$ cat src/rtl/beagleg_pkg.sv
// rtl/beagleg_pkg.sv - shared types and timing defaults for the step pulse shaper
package beagleg_pkg;

    typedef enum logic [1:0] {
        SHAPER_IDLE,
        SHAPER_SETUP,
        SHAPER_HIGH,
        SHAPER_LOW
    } step_shaper_state_e;

    localparam int STEP_SYNC_STAGES_DEFAULT = 2;
    localparam int STEP_PULSE_WIDTH_DEFAULT = 8;
    localparam int STEP_MIN_LOW_DEFAULT     = 8;
    localparam int STEP_DIR_SETUP_DEFAULT   = 4;
    localparam int STEP_DIR_HOLD_DEFAULT    = 4;
    localparam int STEP_QUEUE_AW_DEFAULT    = 4;

    // Largest of three timing values; sizes the shared down-counter.
    function automatic int max3(input int a, input int b, input int c);
        int m;
        m = (a > b) ? a : b;
        return (m > c) ? m : c;
    endfunction

endpackage

$ cat src/rtl/step_dir_queue.sv
// rtl/step_dir_queue.sv - 1-bit wide synchronous FIFO holding queued step directions
module step_dir_queue #(
    parameter int QUEUE_AW = 4
) (
    input  logic              clk,
    input  logic              rst,
    input  logic              push,
    input  logic              pop,
    input  logic              flush,
    input  logic              din,
    output logic              dout,
    output logic              full,
    output logic              empty,
    output logic [QUEUE_AW:0] count
);

    localparam int                  DEPTH   = 2 ** QUEUE_AW;
    localparam logic [QUEUE_AW:0]   CNT_ONE = (QUEUE_AW + 1)'(1);
    localparam logic [QUEUE_AW:0]   CNT_MAX = (QUEUE_AW + 1)'(DEPTH);
    localparam logic [QUEUE_AW-1:0] PTR_ONE = QUEUE_AW'(1);

    logic [DEPTH-1:0]    r_mem;
    logic [QUEUE_AW-1:0] r_wr_ptr;
    logic [QUEUE_AW-1:0] r_rd_ptr;
    logic [QUEUE_AW:0]   r_count;
    logic                w_do_pop;
    logic                w_do_push;

    // A push into a full queue is still taken when a pop frees a slot in the same cycle.
    assign w_do_pop  = pop & ~empty;
    assign w_do_push = push & (~full | w_do_pop);

    assign dout  = r_mem[r_rd_ptr];
    assign full  = (r_count == CNT_MAX);
    assign empty = (r_count == '0);
    assign count = r_count;

    // Pointer, occupancy and storage update; flush discards everything at once.
    always_ff @(posedge clk or posedge rst) begin
        if (rst) begin
            r_mem    <= '0;
            r_wr_ptr <= '0;
            r_rd_ptr <= '0;
            r_count  <= '0;
        end else if (flush) begin
            r_wr_ptr <= '0;
            r_rd_ptr <= '0;
            r_count  <= '0;
        end else begin
            if (w_do_push) begin
                r_mem[r_wr_ptr] <= din;
                r_wr_ptr        <= r_wr_ptr + PTR_ONE;
            end
            if (w_do_pop) begin
                r_rd_ptr <= r_rd_ptr + PTR_ONE;
            end
            case ({w_do_push, w_do_pop})
                2'b10:   r_count <= r_count + CNT_ONE;
                2'b01:   r_count <= r_count - CNT_ONE;
                default: r_count <= r_count;
            endcase
        end
    end

endmodule

$ cat src/rtl/step_pulse_shaper.sv
// rtl/step_pulse_shaper.sv - shapes raw step edges into driver-legal STEP/DIR timing
module step_pulse_shaper
    import beagleg_pkg::*;
#(
    parameter int SYNC_STAGES = STEP_SYNC_STAGES_DEFAULT,
    parameter int PULSE_WIDTH = STEP_PULSE_WIDTH_DEFAULT,
    parameter int MIN_LOW     = STEP_MIN_LOW_DEFAULT,
    parameter int DIR_SETUP   = STEP_DIR_SETUP_DEFAULT,
    parameter int DIR_HOLD    = STEP_DIR_HOLD_DEFAULT,
    parameter int QUEUE_AW    = STEP_QUEUE_AW_DEFAULT,
    parameter bit INVERT_STEP = 1'b0
) (
    input  logic              clk,
    input  logic              rst,
    input  logic              enable,
    input  logic              step_in,
    input  logic              dir_in,
    output logic              step_pulse,
    output logic              dir_out,
    output logic              busy,
    output logic [QUEUE_AW:0] pending_count,
    output logic              overflow,
    input  logic              clear_overflow
);

    localparam int             CNT_W      = $clog2(max3(PULSE_WIDTH, MIN_LOW, DIR_SETUP) + 1);
    localparam logic [CNT_W-1:0] CNT_ONE    = CNT_W'(1);
    localparam logic [CNT_W-1:0] LOAD_SETUP = CNT_W'(DIR_SETUP - 1);
    localparam logic [CNT_W-1:0] LOAD_HIGH  = CNT_W'(PULSE_WIDTH - 1);
    localparam logic [CNT_W-1:0] LOAD_LOW   = CNT_W'(MIN_LOW - 1);
    localparam logic             STEP_IDLE  = INVERT_STEP;
    localparam logic             STEP_ACT   = ~INVERT_STEP;

    if (SYNC_STAGES < 2) begin : g_bad_sync
        $error("step_pulse_shaper: SYNC_STAGES must be at least 2");
    end
    if (PULSE_WIDTH < 1 || MIN_LOW < 1 || DIR_SETUP < 1) begin : g_bad_timing
        $error("step_pulse_shaper: PULSE_WIDTH, MIN_LOW and DIR_SETUP must be at least 1");
    end
    if (MIN_LOW < DIR_HOLD) begin : g_bad_hold
        $error("step_pulse_shaper: MIN_LOW must cover DIR_HOLD");
    end

    logic [SYNC_STAGES-1:0] r_step_sync;
    logic [SYNC_STAGES-1:0] r_dir_sync;
    logic                   r_step_prev;
    step_shaper_state_e     r_state;
    logic [CNT_W-1:0]       r_cnt;
    logic                   r_step_pulse;
    logic                   r_dir_out;
    logic                   r_overflow;

    logic w_step_s;
    logic w_dir_s;
    logic w_edge;
    logic w_push;
    logic w_pop;
    logic w_q_dir;
    logic w_full;
    logic w_empty;
    logic w_drop;

    assign w_step_s = r_step_sync[SYNC_STAGES-1];
    assign w_dir_s  = r_dir_sync[SYNC_STAGES-1];
    assign w_edge   = w_step_s & ~r_step_prev;
    assign w_push   = w_edge & enable;
    // Starting new pulses is suppressed while disabled so a flush never races a pop.
    assign w_pop    = (r_state == SHAPER_IDLE) & ~w_empty & enable;
    assign w_drop   = w_push & w_full & ~w_pop;

    // Synchronize step and direction through matching chains so they stay aligned.
    always_ff @(posedge clk or posedge rst) begin
        if (rst) begin
            r_step_sync <= '0;
            r_dir_sync  <= '0;
            r_step_prev <= 1'b0;
        end else begin
            r_step_sync <= {r_step_sync[SYNC_STAGES-2:0], step_in};
            r_dir_sync  <= {r_dir_sync[SYNC_STAGES-2:0], dir_in};
            r_step_prev <= w_step_s;
        end
    end

    step_dir_queue #(
        .QUEUE_AW (QUEUE_AW)
    ) u_queue (
        .clk   (clk),
        .rst   (rst),
        .push  (w_push),
        .pop   (w_pop),
        .flush (~enable),
        .din   (w_dir_s),
        .dout  (w_q_dir),
        .full  (w_full),
        .empty (w_empty),
        .count (pending_count)
    );

    // Sticky overflow; a new drop beats a simultaneous clear.
    always_ff @(posedge clk or posedge rst) begin
        if (rst) begin
            r_overflow <= 1'b0;
        end else if (w_drop) begin
            r_overflow <= 1'b1;
        end else if (clear_overflow) begin
            r_overflow <= 1'b0;
        end
    end

    // Pulse timing FSM: DIR only moves when leaving IDLE, so hold is covered by LOW.
    always_ff @(posedge clk or posedge rst) begin
        if (rst) begin
            r_state      <= SHAPER_IDLE;
            r_cnt        <= '0;
            r_step_pulse <= STEP_IDLE;
            r_dir_out    <= 1'b0;
        end else begin
            case (r_state)
                SHAPER_IDLE: begin
                    if (w_pop) begin
                        if (w_q_dir != r_dir_out) begin
                            r_dir_out <= w_q_dir;
                            r_cnt     <= LOAD_SETUP;
                            r_state   <= SHAPER_SETUP;
                        end else begin
                            r_cnt        <= LOAD_HIGH;
                            r_step_pulse <= STEP_ACT;
                            r_state      <= SHAPER_HIGH;
                        end
                    end
                end
                SHAPER_SETUP: begin
                    if (r_cnt == '0) begin
                        r_cnt        <= LOAD_HIGH;
                        r_step_pulse <= STEP_ACT;
                        r_state      <= SHAPER_HIGH;
                    end else begin
                        r_cnt <= r_cnt - CNT_ONE;
                    end
                end
                SHAPER_HIGH: begin
                    if (r_cnt == '0) begin
                        r_cnt        <= LOAD_LOW;
                        r_step_pulse <= STEP_IDLE;
                        r_state      <= SHAPER_LOW;
                    end else begin
                        r_cnt <= r_cnt - CNT_ONE;
                    end
                end
                SHAPER_LOW: begin
                    if (r_cnt == '0) begin
                        r_state <= SHAPER_IDLE;
                    end else begin
                        r_cnt <= r_cnt - CNT_ONE;
                    end
                end
                default: begin
                    r_state      <= SHAPER_IDLE;
                    r_step_pulse <= STEP_IDLE;
                end
            endcase
        end
    end

    assign step_pulse = r_step_pulse;
    assign dir_out    = r_dir_out;
    assign overflow   = r_overflow;
    assign busy       = (r_state != SHAPER_IDLE) || !w_empty;

endmodule

$ cat config.mk
export PLATFORM = asap7
export DESIGN_NAME = step_pulse_shaper
export DESIGN_NICKNAME = d
export VERILOG_FILES = /design/src/rtl/beagleg_pkg.sv /design/src/rtl/step_dir_queue.sv /design/src/rtl/step_pulse_shaper.sv
export SDC_FILE = /design/constraint.sdc
export NUM_CORES = 1
export LEC_CHECK = 0
export BUFFER_PORTS_ARGS = -buffer_cell BUFx2_ASAP7_75t_R
export CAP_MARGIN = 0
export CORE_AREA = 1 1 11.2 11.4
export CORNER = TC
export DETAILED_ROUTE_END_ITERATION = 8
export DIE_AREA = 0 0 12.2 12.4
export PLACE_DENSITY_LB_ADDON = 0.1
export SLEW_MARGIN = 0
export SYNTH_ARGS = -nofsm -noshare
export SYNTH_HDL_FRONTEND = slang
export SYNTH_SLANG_ARGS = --single-unit
$ cat constraint.sdc
# times in ps, capacitances in fF
create_clock -name clk -period 460 [get_ports clk]
set_input_delay 46 -clock clk [delete_from_list [all_inputs] [get_ports clk]]
set_output_delay 46 -clock clk [all_outputs]
set_load 2 [all_outputs]
$ cat asap7_excerpts/config.mk
# Excerpt of asap7/config.mk
# A value set with ?= is a default, which the design's own settings replace.
export DONT_USE_CELLS          = *x1p*_ASAP7* *xp*_ASAP7*
export DONT_USE_CELLS          += SDF* ICG*
export MIN_ROUTING_LAYER       ?= M2
export MIN_CLK_ROUTING_LAYER   ?= M4
export MAX_ROUTING_LAYER       ?= M7
$ cat asap7_excerpts/tech.lef
# Excerpt of asap7/lef/asap7_tech_1x_201209.lef
LAYER M1
  TYPE ROUTING ;
  DIRECTION VERTICAL ;
  PITCH 0.036 ;
  WIDTH 0.018 ;
END M1
LAYER M2
  TYPE ROUTING ;
  DIRECTION HORIZONTAL ;
  WIDTH 0.018 ;
  PITCH 0.045 0.036 ;
END M2
LAYER M3
  TYPE ROUTING ;
  DIRECTION VERTICAL ;
  PITCH 0.036 ;
  WIDTH 0.018 ;
END M3
LAYER M4
  TYPE ROUTING ;
  DIRECTION HORIZONTAL ;
  PITCH 0.048 ;
  WIDTH 0.024 ;
END M4
LAYER M5
  TYPE ROUTING ;
  DIRECTION VERTICAL ;
  PITCH 0.048 ;
  WIDTH 0.024 ;
END M5
LAYER M6
  TYPE ROUTING ;
  DIRECTION HORIZONTAL ;
  PITCH 0.064 ;
  WIDTH 0.032 ;
END M6
LAYER M7
  TYPE ROUTING ;
  DIRECTION VERTICAL ;
  PITCH 0.064 ;
  WIDTH 0.032 ;
  TYPE ROUTING ;
  DIRECTION VERTICAL ;
END M7
# Excerpt of asap7/lef/asap7sc7p5t_28_R_1x_220121a.lef
SITE asap7sc7p5t
  CLASS CORE ;
  SIZE 0.054 BY 0.270 ;
END asap7sc7p5t
$ cat asap7_excerpts/setRC.tcl
# Excerpt of asap7/setRC.tcl
# kohm/um and fF/um, for estimates until the routed wires are extracted.
set_layer_rc -layer M2 -resistance 4.62311E-02 -capacitance 1.84542E-01
set_layer_rc -layer M3 -resistance 3.63251E-02 -capacitance 1.53955E-01
set_layer_rc -layer M4 -resistance 2.03083E-02 -capacitance 1.89434E-01
set_layer_rc -layer M5 -resistance 1.93005E-02 -capacitance 1.71593E-01
set_layer_rc -layer M6 -resistance 1.18619E-02 -capacitance 1.76146E-01
set_layer_rc -layer M7 -resistance 1.25311E-02 -capacitance 1.47030E-01
set_wire_rc -signal -resistance 3.23151E-02 -capacitance 1.73323E-01
set_wire_rc -clock -resistance 5.13971E-02 -capacitance 1.44549E-01
$ cat asap7_excerpts/cells.lib
/* Excerpt of the cell library that the flow read, with its values unchanged. Cells: for some kinds
   of gate, the type with the most total area after synthesis of run 1. It also covers part of the
   worst setup path after synthesis of run 1. Some of that path's arcs have their delay table, in
   full. Where several tables fit an arc's edges, the slowest sets its delay; tables that set no
   delay on this path are left out. The other tables are samples, cut to their first index points.
   All files have the units and conditions of the first. Everything else is left out. */
/* asap7/lib/NLDM/asap7sc7p5t_AO_RVT_TT_nldm_211120.lib.gz */
library (asap7sc7p5t_AO_RVT_TT_nldm_211120) {
  delay_model : table_lookup;
  capacitive_load_unit (1,ff);
  leakage_power_unit : "1pW";
  time_unit : "1ps";
  voltage_unit : "1V";
  nom_temperature : 25;
  nom_voltage : 0.7;
  operating_conditions (PVT_0P7V_25C) {
    process : 1;
    temperature : 25;
    voltage : 0.7;
  }
  cell (AOI21x1_ASAP7_75t_R) {
    area : 0.11664;
    leakage_power () {
      value : 126.959;
    }
    pin (Y) {
      direction : output;
      function : "(!A1 * !B) + (!A2 * !B)";
    }
    pin (A1) {
      direction : input;
      capacitance : 1.11252;
    }
    pin (A2) {
      direction : input;
      capacitance : 0.963289;
    }
    pin (B) {
      direction : input;
      capacitance : 1.13437;
    }
  }
}
/* asap7/lib/NLDM/asap7sc7p5t_INVBUF_RVT_TT_nldm_220122.lib.gz */
library (asap7sc7p5t_INVBUF_RVT_TT_nldm_211120) {
  lu_table_template (delay_template_7x7_x1) {
    variable_1 : input_net_transition;
    variable_2 : total_output_net_capacitance;
  }
  cell (INVx1_ASAP7_75t_R) {
    area : 0.04374;
    pin (Y) {
      direction : output;
      function : "!A";
      timing () {
        related_pin : "A";
        timing_sense : negative_unate;
        timing_type : combinational;
        cell_fall (delay_template_7x7_x1) {
          index_1 ("5, 10, 20, 40, 80, 160, 320");
          index_2 ("0.72, 1.44, 2.88, 5.76, 11.52, 23.04, 46.08");
          values ( \
            "6.00518, 8.39622, 13.0781, 22.4237, 41.1426, 78.379, 153.031", \
            "7.71302, 10.1596, 14.8368, 24.1492, 42.761, 80.0613, 154.617", \
            "10.1061, 13.3743, 18.4017, 27.697, 46.399, 83.5346, 158.105", \
            "13.269, 17.8226, 24.5832, 35.049, 53.655, 90.7296, 165.181", \
            "17.3575, 23.7179, 33.1966, 47.1425, 68.0362, 105.158, 179.514", \
            "22.5185, 31.2389, 44.3655, 63.7283, 92.1292, 134.491, 208.906", \
            "28.6074, 40.4989, 58.5851, 85.3283, 124.678, 182.428, 267.697" \
          );
        }
      }
    }
    pin (A) {
      direction : input;
      capacitance : 0.619928;
    }
  }
}
/* asap7/lib/NLDM/asap7sc7p5t_OA_RVT_TT_nldm_211120.lib.gz */
library (asap7sc7p5t_OA_RVT_TT_nldm_211120) {
  cell (OA21x2_ASAP7_75t_R) {
    area : 0.10206;
    leakage_power () {
      value : 177.822;
    }
    pin (Y) {
      direction : output;
      function : "(A1 * B) + (A2 * B)";
    }
    pin (A1) {
      direction : input;
      capacitance : 0.554684;
    }
    pin (A2) {
      direction : input;
      capacitance : 0.584891;
    }
    pin (B) {
      direction : input;
      capacitance : 0.572654;
    }
  }
}
/* asap7/lib/NLDM/asap7sc7p5t_SEQ_RVT_TT_nldm_220123.lib */
library (asap7sc7p5t_SEQ_RVT_TT_nldm_220123) {
  power_lut_template (passive_power_template_7x1) {
    variable_1 : input_transition_time;
  }
  cell (DFFASRHQNx1_ASAP7_75t_R) {
    area : 0.37908;
    leakage_power () {
      value : 288.555;
    }
    pin (QN) {
      direction : output;
      function : "IQN";
    }
    pin (CLK) {
      direction : input;
      capacitance : 0.462899;
      internal_power () {
        when : "(!D * !RESETN * !SETN * !QN)";
        rise_power (passive_power_template_7x1) {
          index_1 ("5, 10");
          values ( \
            "0.267014, 0.264108" \
          );
        }
      }
    }
    pin (D) {
      direction : input;
      capacitance : 0.561679;
    }
    pin (RESETN) {
      direction : input;
      capacitance : 0.73979;
    }
    pin (SETN) {
      direction : input;
      capacitance : 1.07945;
    }
    ff (IQN,IQNN) {
      clear : "!SETN";
      clocked_on : "CLK";
      next_state : "!D";
      preset : "!RESETN";
    }
  }
}
/* asap7/lib/NLDM/asap7sc7p5t_SIMPLE_RVT_TT_nldm_211120.lib.gz */
library (asap7sc7p5t_SIMPLE_RVT_TT_nldm_211120) {
  lu_table_template (delay_template_7x7_x1) {
    variable_1 : input_net_transition;
    variable_2 : total_output_net_capacitance;
  }
  cell (FAx1_ASAP7_75t_R) {
    area : 0.20412;
    pin (CON) {
      direction : output;
      function : "(!A * !B) + (!A * !CI) + (!B * !CI)";
      timing () {
        related_pin : "CI";
        timing_sense : negative_unate;
        timing_type : combinational;
        when : "(!A * B)";
        cell_rise (delay_template_7x7_x1) {
          index_1 ("5, 10, 20, 40, 80, 160, 320");
          index_2 ("0.72, 1.44, 2.88, 5.76, 11.52, 23.04, 46.08");
          values ( \
            "18.5292, 24.3588, 35.7799, 58.4032, 103.493, 193.529, 373.62", \
            "20.0723, 25.8776, 37.3081, 60.1437, 105.255, 195.299, 375.353", \
            "23.0903, 28.9828, 40.3977, 63.193, 108.287, 198.24, 378.392", \
            "29.4827, 35.5839, 47.0042, 69.6555, 114.823, 204.723, 384.704", \
            "38.4409, 46.6601, 60.2238, 83.0802, 127.573, 217.715, 398.184", \
            "50.8361, 61.5532, 79.7082, 108.747, 155.583, 244.996, 424.536", \
            "67.4513, 81.5754, 105.874, 144.815, 205.82, 300.854, 479.231" \
          );
        }
      }
    }
    pin (SN) {
      direction : output;
      function : "(A * B * !CI) + (A * !B * CI) + (!A * B * CI) + (!A * !B * !CI)";
    }
    pin (A) {
      direction : input;
      capacitance : 1.82696;
    }
    pin (B) {
      direction : input;
      capacitance : 1.99671;
    }
    pin (CI) {
      direction : input;
      capacitance : 1.49446;
    }
  }
  cell (OR4x1_ASAP7_75t_R) {
    area : 0.10206;
    pin (Y) {
      direction : output;
      function : "(A) + (B) + (C) + (D)";
      timing () {
        related_pin : "D";
        timing_sense : positive_unate;
        timing_type : combinational;
        cell_fall (delay_template_7x7_x1) {
          index_1 ("5, 10, 20, 40, 80, 160, 320");
          index_2 ("0.72, 1.44, 2.88, 5.76, 11.52, 23.04, 46.08");
          values ( \
            "36.674, 40.7448, 47.3437, 58.3922, 78.1093, 115.792, 190.54", \
            "37.6846, 41.7428, 48.3407, 59.393, 79.099, 116.809, 191.546", \
            "39.549, 43.6281, 50.2253, 61.2706, 80.98, 118.685, 193.412", \
            "42.9612, 47.0284, 53.5922, 64.6341, 84.3385, 122.039, 196.768", \
            "47.8582, 52.0525, 58.8766, 70.0989, 89.9795, 127.712, 202.461", \
            "54.7942, 59.236, 66.3184, 77.8726, 98.0583, 136.125, 210.858", \
            "65.7483, 70.5089, 78.165, 90.1969, 110.737, 148.931, 224.166" \
          );
        }
      }
    }
    pin (A) {
      direction : input;
      capacitance : 0.596175;
    }
    pin (B) {
      direction : input;
      capacitance : 0.551855;
    }
    pin (C) {
      direction : input;
      capacitance : 0.547777;
    }
    pin (D) {
      direction : input;
      capacitance : 0.567232;
    }
  }
}
**After elaboration in Yosys (flattened, before gate mapping)**

Index checks and enable logic that the tools add are counted.

- Register bits after elaboration: 43
- Word-level logic and storage cells: 93
- Output and inout port bits: 9
- Input port bits: 6

- Order comparisons: 3
- Bitwise logic cells: 13
- Add/subtract/negate cells: 5
- Muxes and demuxes: 29
- Reductions and logical operators: 15
- Equal/unequal tests: 16

Operators with widths:

| kind | number |
|---|---|
| 2-to-1 mux 4 bit | 7 |
| bitwise mux 16 bit | 1 |
| case mux 4 bit (3 select lines) | 1 |
| less-than comparator 4 x 5 -> 1 bit (second input constant) | 2 |
| 2-to-1 mux 2 bit | 5 |
| != test 2 bit (second input constant) | 5 |
| case mux 5 bit (2 select lines) | 1 |
| adder 4 x 1 -> 4 bit (second input constant) | 2 |
| bitwise AND 1 bit | 8 |
| 2-to-1 mux 1 bit | 8 |
| case mux 2 bit (4 select lines) | 1 |
| == test 2 bit (second input constant) | 3 |
| != test 2 x 1 -> 1 bit (second input constant) | 3 |
| adder 5 x 1 -> 5 bit (second input constant) | 1 |
| == test 5 bit (second input constant) | 1 |
| logical NOT 5 bit | 1 |
| 2-to-1 mux 5 bit | 1 |
| AND reduction 5 bit | 1 |
| subtractor 5 x 1 -> 5 bit (second input constant) | 1 |
| binary-select mux 1 bit (select 4 bit) | 1 |
| demux 1 bit (select 4 bit) | 1 |
| == test 2 x 1 -> 1 bit (second input constant) | 2 |
| >= comparator 4 x 1 -> 1 bit (second input constant) | 1 |
| logical NOT 4 bit | 1 |
| other kinds (17) | 22 |

**Logic depth before layout (Yosys ltp)**

Gate-level depths: netlist of run 1.

- Depth in word-level cells: 10
- Mapped depth: 12
- Gate-level depth less buffers: 11

**Hierarchy**

A second synthesis of run 1 with hierarchy kept.

- Cell total of the unflattened synthesis: 278
- Area total of the unflattened synthesis: 37.718 um^2

By module, submodules not included:

| module | instances | area each (um^2) | sequential area each (um^2) | cells each |
|---|---|---|---|---|
| step_dir_queue | 1 | 27.702 | 10.993 | 209 |
| step_pulse_shaper | 1 | 10.016 | 5.307 | 69 |

**Worst setup path before layout of run 1**

No wires, ideal clock.

- Path kind: reg-to-reg
- From: register u_queue.r_count[3] (netlist: u_queue.count[3])
- To: register u_queue.r_count[4] (netlist: u_queue.count[4])
- Buffers on the path: 0
- Setup time: 21.6 ps
- Setup slack: 63.3 ps
- Stages on the path, launching flop included: 11
- Clock period less this slack: 396.7 ps
- Arrival time: 375.1 ps
- Data required time: 438.4 ps
- Cell sequence: DFFASRHQNx1 AND5x2 OR3x1 NOR2x1 INVx1 FAx1 INVx1 OR3x1 OA21x2 OR4x1 NAND2x1

- Longest elaborated chain between the ends: 10
- Elaborated cells between the ends (all ways): 16
- Classes of those cells: add/sub (2); eq/ne (4); mux (2); bitwise (7); reduce/logical (1)

RTL lines:

| element | RTL line | text |
|---|---|---|
| start: declaration | step_dir_queue.sv:25 | `logic [QUEUE_AW:0] r_count;` |
| start signal: assignment | step_dir_queue.sv:58 | `2'b10: r_count <= r_count + CNT_ONE;` |
| start signal: assignment | step_dir_queue.sv:59 | `2'b01: r_count <= r_count - CNT_ONE;` |
| start signal: assignment | step_dir_queue.sv:60 | `default: r_count <= r_count;` |
| logical NOT 5 bit | step_dir_queue.sv:35 | `assign empty = (r_count == '0);` |
| inverter 1 bit | step_dir_queue.sv:30, step_pulse_shaper.sv:68 |  |
| bitwise AND 1 bit (2 in series) | step_pulse_shaper.sv:68 | `assign w_pop = (r_state == SHAPER_IDLE) & ~w_empty & enable;` |
| bitwise AND 1 bit | step_dir_queue.sv:30 | `assign w_do_pop = pop & ~empty;` |
| bitwise OR 1 bit | step_dir_queue.sv:31 | `assign w_do_push = push & (~full \| w_do_pop);` |
| bitwise AND 1 bit | step_dir_queue.sv:31 |  |
| == test 2 x 1 -> 1 bit or == test 2 bit (tied branches) | step_dir_queue.sv:57 | `case ({w_do_push, w_do_pop})` |
| case mux 5 bit (2 select lines) | step_dir_queue.sv:57 |  |
| 2-to-1 mux 5 bit | step_dir_queue.sv:45 | `end else if (flush) begin` |

Several ways; a longest one is shown, not always the timed one.
A chain may end at the register's enable or synchronous reset.

**Worst setup path after layout of run 1**

Same ends and word-level chain as after synthesis.

**The excerpt's cells in the synthesized netlist of run 1**

Cells by type:

| cell | number | total area (um^2) |
|---|---|---|
| DFFASRHQNx1 | 43 | 16.300 |
| OA21x2 | 23 | 2.347 |
| AOI21x1 | 18 | 2.100 |
| INVx1 | 29 | 1.268 |
| FAx1 | 2 | 0.408 |
| OR4x1 | 2 | 0.204 |
| types not in the excerpt (27) | 133 | 12.962 |
| total | 250 | 35.590 |

**Slew, load and delay along the worst setup path after synthesis of run 1**

No wires, ideal clock.

- Path kind: reg-to-reg
- Clock arrival at the launching flip-flop: 0.0 ps

Arc by arc:

| cell | timing arc | transitions | input transition (ps) | output load (fF) | arc delay (ps) |
|---|---|---|---|---|---|
| DFFASRHQNx1 | CLK to QN | rise to fall | 0.0 | 5.15 | 76.1 |
| AND5x2 | D to Y | fall to fall | 52.5 | 2.68 | 46.1 |
| OR3x1 | B to Y | fall to fall | 15.2 | 2.20 | 36.5 |
| NOR2x1 | A to Y | fall to rise | 21.9 | 5.83 | 34.5 |
| INVx1 | A to Y | rise to fall | 54.4 | 1.49 | 20.2 |
| FAx1 | CI to CON | fall to rise | 22.5 | 2.71 | 39.9 |
| INVx1 | A to Y | rise to fall | 68.9 | 0.55 | 14.9 |
| OR3x1 | C to Y | fall to fall | 17.5 | 0.58 | 30.0 |
| OA21x2 | A2 to Y | fall to fall | 12.0 | 1.56 | 26.0 |
| OR4x1 | D to Y | fall to fall | 12.5 | 0.99 | 39.7 |
| NAND2x1 | B to Y | fall to rise | 16.1 | 0.56 | 11.4 |

- Arrival time: 375.1 ps
- Data required time: 438.4 ps
- Setup slack: 63.3 ps

==> results.tsv, run 1 <==
metric	value	unit
outcome	complete, no violations	
crit path kind	reg -> reg	
pwr/cell area	8800	mW/mm^2
Crit Path Max Fanout	6	
Clk pin slew, worst setup/hold paths	45	ps
# DRC	0	
M3 WL	312	microns
Die Area	151	sq um
Mapped Area	35.6	sq um
largest net degree at the start of global routing	44	
Mean Syn Cell Area	0.142	sq um
CTS root buf	BUFx2	
dpl hpwl	456	microns
TritonCTS clock tree	built	
Net Sw Frac	39.9	%
I/O pins	15	
Worst EP arrival	433	ps
Pint	0.218	mW
Pwr Total	0.364	mW
Cell variety after synth	33	
H-tree depth	2	
GPL Wtd Cong	0.540	
Final min period	386	ps
first-pass detailed-route iteration total	2	
PortBufs	14	
Area growth syn-to-layout	16.2	%
WL/cell	1.61	microns
Tightest Pin Transition	200	ps
core region area	104	sq um
worst clock skew	5.95	ps
final instance area	41.3	sq um
via count	2343	
Sink Count	43	
nets	322	
Core Rows	38	
FF+latch area	16.3	sq um
setup repair bufs after CTS	0	
die span in x	12.2	microns
Leak	29.2	nW
hold depth	3	
Final Hold Viols	0	
vias per inst	5.99	
initial drt markers	50	
Yosys reg bits	43	
grt ovf	0	
Post-Syn Instances	250	
DP Area	40.2	sq um
worst r2r path cells	10	
fmax	2590	MHz
M4 WL	23	microns
Final TNS setup	0	ps
# diodes	0	
unrepaired setup endpoints after global routing	no	
number of synthesis warnings	1	
Worst setup SP type	flip-flop	
first-pass GRT wire length	1030	microns
post-CTS sizing	0	
total of max-cap violations	0	
clock power share	17.2	%
vias in the first global route	2234	
post-route ant nets	0	
layout cell share with drive strength beyond 1	26.7	%
combinational share of power	44.3	%
Fill cells	536	
CTS Buffer Depth	2	
Multi-input gate area	17.1	sq um
Slew HR	37.6	%
Hold Crit Class	in -> reg	
initial core utilization	34.2	%
WL final	630	microns
Die Ht	12.4	microns
final worst-path cycle share	84.0	%
largest vdd supply drop	3.89	mV
GR Util All Layers	5.35	%
setup violators final	0	
post-synthesis sequential area ratio	45.8	%
share of power burned in registers	38.5	%
CP required	507	ps
Num CTS Buffers	5	
DRT M2 WL	275	microns
Final Slew Violations	0	
Clk Latency, worst-skew pair	58	ps
NetSw	0.145	mW
Worst setup EP type	flip-flop	
registers in the layout (all words and copies together), names as in the netlist:
signal            count
r_dir_sync            2
u_queue.count         5
u_queue.r_rd_ptr      4
r_state               2
r_step_sync           2
overflow              1
u_queue.r_wr_ptr      4
r_step_prev           1
dir_out               1
r_cnt                 4
u_queue.r_mem        16
step_pulse            1
power by group through the flow:
stage / registers, mW / clock network (mW) / logic (mW)
after detailed placement: 0.144 / 0 / 0.162
after CTS: 0.140 / 0.0639 / 0.163
after floorplan: 0.137 / 0 / 0.146
after global placement: 0.144 / 0 / 0.161
after global routing: 0.142 / 0.0672 / 0.171
final: 0.140 / 0.0626 / 0.161
worst paths after layout:
kind | from | endpoint | slack [ps]
hold reg to reg | r_dir_sync[0]$_DFF_PP0_ | r_dir_sync[1]$_DFF_PP0_ | 45
setup / recovery | u_queue.count[3]$_DFFE_PP0P_ | u_queue.count[4]$_DFFE_PP0P_ | 74
hold / removal | step_in | r_step_sync[0]$_DFF_PP0_ | 13
max in group asynchronous | rst | u_queue.r_mem[11]$_DFFE_PP0P_ | 398
min in group asynchronous | rst | r_cnt[1]$_DFFE_PP0P_ | 23
setup reg to reg | u_queue.count[3]$_DFFE_PP0P_ | u_queue.count[4]$_DFFE_PP0P_ | 74
cell type report:
| type | count | share of cell area, % |
|---|---|---|
| tie cells | 43 | 4.55 |
| clock inverters | 2 | 0.423 |
| flip-flops and latches | 43 | 39.4 |
| multi-input cells | 168 | 41.4 |
| repair buffers | 24 | 4.37 |
| well taps | 76 | 5.36 |
| inverters | 29 | 3.07 |
| clock buffers | 6 | 1.38 |
metal layers:
metal | GRT usage (%) | vias to the layer above | share of wire (%)
M3 | 10.9 | 51 | 50
M7 | 0 | - | 0
M4 | 1.58 | 15 | 3.7
M1 | - | 916 | -
M6 | 0 | 0 | 0
M5 | 1.72 | 0 | 2.9
M2 | 12.0 | 1361 | 44
synth_stat cells, drive strengths merged:
library cell,n,area (sq um)
DFFASRHQN,43,16.3
INV,29,1.27
AO21,23,2.01
OA21,23,2.35
NOR2,22,1.92
AOI21,18,2.10
NAND2,17,1.49
AND2,16,1.46
OR3,12,1.06
AND3,10,0.875
BUF,9,0.846
OR2,4,0.350
AO32,2,0.233
AOI22,2,0.292
FA,2,0.408
OAI21,2,0.233
OR4,2,0.204
XNOR2,2,0.321
XOR2,2,0.321
AND5,1,0.292
AO33,1,0.146
AOI211,1,0.175
AOI221,1,0.204
NAND3,1,0.160
OA211,1,0.117
OA22,1,0.146
OAI22,1,0.146
OR5,1,0.117
TIEHI,1,0.0437
metrics by stage:
step / hold slack, ps / setup slack [ps] / cells / util [%]
after floorplan: 35.6 / 63.3 / 292 / -
after global placement: 47.3 / 83.0 / 377 / 38.6
after detailed placement: 47.8 / 79.0 / 377 / 38.6
after CTS: 10.8 / 75.7 / 391 / 39.7
after global routing: 7.52 / 63.4 / 391 / 39.7
final: 12.8 / 73.8 / 391 / 39.7
repair_timing:
item | in CTS | in global routing
endpoints found under the setup margin | 0 | 0
hold buffers | 6 | 0
endpoints found under the hold margin | 3 | 0
critical path: stages, from the launching register on:
cell	delay (ps)
DFFASRHQNx1	92
AND5x2	49
OR3x1	36
NOR2x1	17
INVx1	14
FAx1	40
INVx1	16
OR3x1	30
OA21x2	26
OR4x1	40
NAND2x1	12
cells in the final DEF, fill, tap and decap left out, types with 4 or more instances in the layout:
cell,count
AND2x2,15
AND3x1,10
AO21x1,23
AOI21x1,18
BUFx2,25
BUFx3,4
DFFASRHQNx1,43
INVx1,29
NAND2x1,17
NOR2x1,22
OA21x2,23
OR2x2,4
OR3x1,11
TIEHIx1,43
cells by family after synthesis:
logic type	share of synthesized area, %
buf+inv	5.94
compound gates	22.9
xor+xnor	1.80
fa+ha+maj	1.15
flops	45.8
other cells	0.123
simple gates	22.3
No activity file was read; power rests on OpenSTA's default activity.
==> inputs of run 2 (changes only) <==
Settings changed: ABC_AREA from default to 1, CORE_AREA 1 1 11.2 11.4 to 1 1 11.9 12.1, DIE_AREA 0 0 12.2 12.4 to 0 0 12.9 13.1.
Clock period 460 ps to 400 ps, I/O delays scaled along.
==> run 2 against run 1 <==
Non-clock buffer count grew 3. Synthesized area grew 13%. Highest routed layer unchanged. Critical endpoint is now u_queue.count[3]$_DFFE_PP0P_. Final cell count grew 16%. Clock skew shrank 2.3 ps. Setup slack lost 33 ps. Critical path depth shrank 1. Routed wire length grew 16%. First-iteration DRC count shrank 10%. Die area grew 12%. Maximum frequency grew 7.4%. Register-to-register slack lost 33 ps. Synthesized cell count grew 22%.
==> results.tsv, run 2 <==
metric	value	unit	change
most common cell after layout, fill and taps aside	INVx1		
final worst-path cycle share	89.9	%	+5.9 points
max reg flops	16		unchanged
unrepaired setup endpoints after global routing	no		
clock power share	14.2	%	-3.0 points
Synth area leaders	DFFASRHQNx1 (41%), OAI21x1 (8.7%), NOR2x1 (7.8%)		
total of max-cap violations	0		unchanged
grt ovf	0		unchanged
Worst setup EP type	flip-flop		
Leak	31.9	nW	+9.3%
Mean Syn Cell Area	0.132	sq um	-7.3%
share of power burned in registers	29.7	%	-8.8 points
# diodes	0		unchanged
Layout Cells excl Fill	453		+16%
# DRC	0		unchanged
largest vdd supply drop	3.19	mV	-18%
Slew HR	39.8	%	+2.2 points
Sink Count	43		unchanged
TritonCTS clock tree	built		
Multi-input gate area	20.2	sq um	+18%
adder-cell area share of the yosys netlist	1.02	%	-0.13 points
initial core utilization	34.2	%	+0.073 points
main combinational cell family by area after synthesis	simple AND/OR/NAND/NOR gates		
Hold Crit Class	in -> reg		
via count	2648		+13%
final instance area	46.4	sq um	+12%
commonest cells in the netlist	INVx1 (52), DFFASRHQNx1 (43), NOR2x1 (36)		
Net Sw Frac	45.9	%	+6.0 points
Crit Path Max Fanout	4		-2
Worst Setup SP	u_queue.count[0]$_DFFE_PP0P_		
CP required	442	ps	-65 ps
largest net degree at the start of global routing	44		unchanged
Worst setup SP type	flip-flop		
Die Ht	13.1	microns	+5.6%
most flop-heavy register	u_queue.r_mem		
Area growth syn-to-layout	15.7	%	
core region area	117	sq um	+13%
area leader, netlist	DFFASRHQNx1		
H-tree depth	2		unchanged
DP Area	45.2	sq um	+13%
# placed instances	440		+17%
Clk pin slew, worst setup/hold paths	26	ps	-19 ps
Die Area	169	sq um	+12%
fmax	2780	MHz	+7.4%
CTS root buf	BUFx4		
Final Slew Violations	0		unchanged
outcome	complete, no violations		
NetSw	0.252	mW	+74%
RR Startpoint	u_queue.count[0]$_DFFE_PP0P_		
combinational share of power	56.1	%	+12 points
GR Util All Layers	5.77	%	+0.42 points
pwr/cell area	11800	mW/mm^2	+34%
WL/cell	1.62	microns	+0.43%
die span in x	12.9	microns	+5.7%
worst clock skew	3.62	ps	-2.33 ps
Cell variety after synth	34		+3.0%
post-synth top area share	40.6	%	-5.2 points
Pwr Total	0.549	mW	+51%
Post-Syn Instances	304		+22%
most frequent cells in the layout	INVx1 (51), DFFASRHQNx1 (43), TIEHIx1 (43)		
vias in the first global route	2495		+12%
asr flop ratio synth	100	%	unchanged
first-pass detailed-route iteration total	3		+1
Yosys reg bits	43		unchanged
number of synthesis warnings	1		unchanged
hold path startpoint	clear_overflow		
setup violators final	0		unchanged
Mapped Area	40.1	sq um	+13%
first-pass GRT wire length	1230	microns	+19%
WL final	733	microns	+16%
nets	380		+18%
post-synthesis sequential area ratio	40.6	%	-5.2 points
PortBufs	14		unchanged
post-route ant nets	0		unchanged
Core Rows	40		+5.3%
GPL Wtd Cong	0.531		-1.7%
Final min period	359	ps	-26.8 ps
Simple-Gate Fraction of Synth Area	25.4	%	+3.1 points
Final TNS setup	0	ps	unchanged
Compound-Gate Fraction of Synth Area	22.4	%	-0.52 points
Pint	0.297	mW	+36%
vias per inst	5.85		-2.5%
crit path kind	reg -> reg		
dpl hpwl	551	microns	+21%
worst-case hold slack	3.36	ps	-9.47 ps
FF+latch area	16.3	sq um	unchanged
Worst EP arrival	401	ps	-32 ps
Clk Latency, worst-skew pair	58	ps	about the same
I/O pins	15		unchanged
XOR/XNOR Fraction of Synth Area	1.60	%	-0.20 points
post-CTS sizing	0		unchanged
top_reg_cell synth	DFFASRHQNx1		
initial drt markers	45		-10%
most numerous cell in the Yosys netlist	INVx1		
CTS Buffer Depth	2		unchanged
Tightest Pin Transition	193	ps	-7.01 ps
layout cell share with drive strength beyond 1	19.0	%	-7.6 points
Fill cells	630		+18%
Final Hold Viols	0		unchanged
Num CTS Buffers	5		unchanged
## run 2: cell types whose count changed after synthesis, sizes merged, moves of 4 or more
cell | previous run | this run
OR2 | 4 | 0
OA21 | 23 | 7
NOR2 | 22 | 37
OR3 | 12 | 23
AND2 | 16 | 5
INV | 29 | 59
NAND2 | 17 | 29
OAI21 | 2 | 30
## run 2: per-stage QoR
step	utilization [%]	setup slack (ps)
CTS	39.6	40.6
floorplan	-	23.4
global route	39.6	25.9
global placement	38.6	37.2
detailed placement	38.6	33.1
finish	39.6	40.6
## run 2: layout make-up
type,instances,area share [%]
repair buffers,27,4.49
multi-input cells,193,43.6
well taps,80,5.02
clock buffers,7,1.63
clock inverters,1,0.220
tie cells,43,4.05
flip-flops and latches,43,35.1
inverters,59,5.90
## run 2: layer usage
metal  GRT usage [%]  vias up  wire length, microns
M6                 0        0                     0
M7                 0        -                     0
M5              1.84        0                    20
M1                 -     1057                     -
M4              1.33       18                    23
M3              11.2       65                   368
M2              14.0     1508                   321
## run 2: critical path, stage by stage (launching register included)
cell and delay (ps):
DFFASRHQNx1 73, AND4x2 52, AOI21x1 17, AND2x6 30
INVx1 18, FAx1 35, FAx1 35, XNOR2x2 42
XOR2x2 28, OAI22x1 12
## run 2: path summary, 6_finish.rpt
kind,to,slack [ps],depth (start not counted)
worst min register to register,r_step_sync[1]$_DFF_PP0_,46,1
min in group asynchronous,r_cnt[1]$_DFFE_PP0P_,22,2
max in group asynchronous,u_queue.r_mem[4]$_DFFE_PP0P_,336,2
worst max-delay path,u_queue.count[3]$_DFFE_PP0P_,41,9
worst min-delay path,overflow$_DFFE_PP0P_,3,3
worst max register to register,u_queue.count[3]$_DFFE_PP0P_,41,9
## run 2: cell families after synthesis
| group | count (synthesis) |
|---|---|
| and+or+nand+nor | 106 |
| AOI/OAI and AO/OA | 81 |
| buffers and inverters | 67 |
| DFF | 43 |
| xor gates and xnor gates | 4 |
| adders and majority gates | 2 |
| other | 1 |
## run 2: what timing repair did
action,in CTS,in global routing
endpoints found under the setup margin,0,0
setup buffers,0,0
hold buffers,5,0
hold endpoints to repair,3,0
## run 2: power groups by stage
stage | combinational (mW) | sequential (mW) | clock (mW)
2_1_floorplan | 0.269 | 0.164 | 0
3_3_place_gp | 0.311 | 0.166 | 0
3_5_place_dp | 0.311 | 0.167 | 0
4_1_cts | 0.312 | 0.163 | 0.0812
5_1_grt | 0.328 | 0.165 | 0.0848
6_report | 0.308 | 0.163 | 0.0780
==> inputs of run 3 (changes only) <==
Settings changed: CAP_MARGIN 0 to 5, CORE_AREA 1 1 11.9 12.1 to 1.5 1.5 9.8 10, DIE_AREA 0 0 12.9 13.1 to 0 0 11.3 11.5.
==> run 3 against run 2 <==
Routed wire length shrank 11%. Global-route usage increased by 0.94 points. Sequential share of layout area grew 0.61 points. Register-to-register slack worse by 17 ps. Design area down 1.7%. Via count shrank 0.60%. Maximum frequency down 4.6%. Die area down 23%. Clock power is 31% lower. Non-clock buffer count rose by 2. Clock-buffer cell count decreased by 2. Largest power group unchanged.
==> results.tsv, run 3 (same netlist as run 2, synthesis figures left out) <==
metric	value	unit	change
TritonCTS clock tree	built		
Leak	31.5	nW	-1.3%
post-CTS sizing	0		unchanged
Clk Latency, worst-skew pair	55	ps	-3 ps
hold path startpoint	enable		
largest vdd supply drop	3.02	mV	-5.3%
Worst setup SP type	flip-flop		
Sink Count	43		unchanged
Placement Setup Slack	25.8	ps	-7.33 ps
Clk pin slew, worst setup/hold paths	38	ps	+12 ps
grt ovf	0		unchanged
dpl hpwl	513	microns	-6.9%
first-pass detailed-route iteration total	3		unchanged
H-tree depth	2		unchanged
post-route ant nets	0		unchanged
Core Rows	31		-23%
nets	382		+0.53%
WL final	656	microns	-11%
vias in the first global route	2489		-0.24%
Final Slew Violations	0		unchanged
most frequent cells in the layout	INVx1 (52), DFFASRHQNx1 (43), TIEHIx1 (43)		
GPL Wtd Cong	0.556		+4.7%
die span in x	11.3	microns	-12%
Worst EP arrival	413	ps	+11 ps
capture point of the worst reg-to-reg path	u_queue.count[3]$_DFFE_PP0P_		
hold depth	2		-1
Hold Crit Class	in -> reg		
Die Ht	11.5	microns	-12%
Core Util, Final	66.0	%	+26 points
# placed instances	423		-3.9%
worst r2r path cells	11		+2
vias per inst	6.05		+3.5%
PortBufs	14		unchanged
Area growth syn-to-layout	13.7	%	
final worst-path cycle share	94.2	%	+4.3 points
Final TNS setup	0	ps	unchanged
initial core utilization	58.0	%	+24 points
# diodes	0		unchanged
Hold EP	u_queue.r_rd_ptr[2]$_DFFE_PP0P_		
CP required	436	ps	-6 ps
WL/cell	1.51	microns	-6.8%
CTS root buf	BUFx2		
first-pass GRT wire length	1170	microns	-4.6%
Num CTS Buffers	5		unchanged
pwr/cell area	11500	mW/mm^2	-2.9%
outcome	complete, no violations		
setup repair bufs after CTS	0		unchanged
Slew HR	58.6	%	+19 points
Crit Path Max Fanout	6		+2
setup violators final	0		unchanged
Multi-input gate area	20.2	sq um	unchanged
RR Startpoint	r_state[1]$_DFFE_PP0P_		
Die Area	130	sq um	-23%
via count	2632		-0.60%
max reg flops	16		unchanged
layout cell share with drive strength beyond 1	18.8	%	-0.27 points
Fill cells	400		-37%
initial drt markers	44		-2.2%
Layout Cells excl Fill	435		-4.0%
most flop-heavy register	u_queue.r_mem		
fmax	2650	MHz	-4.6%
FF+latch area	16.3	sq um	unchanged
Final Hold Viols	0		unchanged
M3 WL	341	microns	-7.3%
# DRC	0		unchanged
crit path setup slack, layout	23.2	ps	-17.4 ps
Final min period	377	ps	+17.4 ps
I/O pins	15		unchanged
crit path kind	reg -> reg		
unrepaired setup endpoints after global routing	no		
DRT M2 WL	266	microns	-17%
largest net degree at the start of global routing	44		unchanged
M4 WL	36	microns	+57%
core region area	69.2	sq um	-41%
CTS Buffer Depth	2		unchanged
total of max-cap violations	0		unchanged
reg2reg setup slack	23	ps	-17 ps
most common cell after layout, fill and taps aside	INVx1		
Worst setup EP type	flip-flop		
Worst Setup SP	r_state[1]$_DFFE_PP0P_		
GR Util All Layers	6.71	%	+0.94 points
Tightest Pin Transition	133	ps	-60.3 ps
worst clock skew	5.03	ps	+1.40 ps
[run 3: stage by stage]
stage / power, mW / hold slack [ps] / area [sq um]
after floorplan: 0.432 / 29.6 / 42.0
after global placement: 0.471 / 45.4 / 44.8
after detailed placement: 0.474 / 45.5 / 44.8
after CTS: 0.526 / 0.912 / 45.6
after global routing: 0.548 / 5.93 / 45.7
final: 0.524 / 10.4 / 45.7
[run 3: cell type report]
cell class / count / share of cell area [%]
clock buffer: 5 / 0.798
clock inverter: 1 / 0.192
inverter: 59 / 5.97
multi-input combinational: 193 / 44.3
sequential: 43 / 35.7
tap: 62 / 3.96
tie: 43 / 4.12
timing repair buffer: 29 / 4.92
[run 3: worst max-delay path, stage by stage (launching register included)]
cell and delay (ps):
DFFASRHQNx1 77, NAND2x2 30, NOR2x1 21, INVx1 15, AOI21x1 13, AND2x6 31
INVx1 18, FAx1 34, FAx1 35, XNOR2x2 43, XOR2x2 28, OAI22x1 12
[run 3: what timing repair did]
action	CTS	global route
hold buffers	5	1
endpoints found under the hold margin	3	1
endpoints found under the setup margin	0	0
[run 3: worst max-delay path by stage]
stage	cells after the start	slack (ps)	endpoint
2_1_floorplan	13	23	u_queue.count[4]$_DFFE_PP0P_
5_1_grt	13	9	u_queue.count[4]$_DFFE_PP0P_
4_1_cts	11	23	u_queue.count[3]$_DFFE_PP0P_
3_5_place_dp	13	26	u_queue.count[4]$_DFFE_PP0P_
6_report	11	23	u_queue.count[3]$_DFFE_PP0P_
3_3_place_gp	11	34	u_queue.count[3]$_DFFE_PP0P_
[run 3: metal layers]
metal | GRT usage (%) | vias up | share of wire, %
M7 | 0 | - | 0
M6 | 0 | 0 | 0
M5 | 1.54 | 0 | 1.8
M4 | 1.60 | 17 | 5.5
M3 | 13.5 | 78 | 52
M2 | 16.1 | 1478 | 41
M1 | - | 1059 | -
[run 3: where the power goes]
group,switching [mW],internal (mW)
Sequential,0.0257,0.137
Clock,0.0396,0.0141
Combinational,0.184,0.124
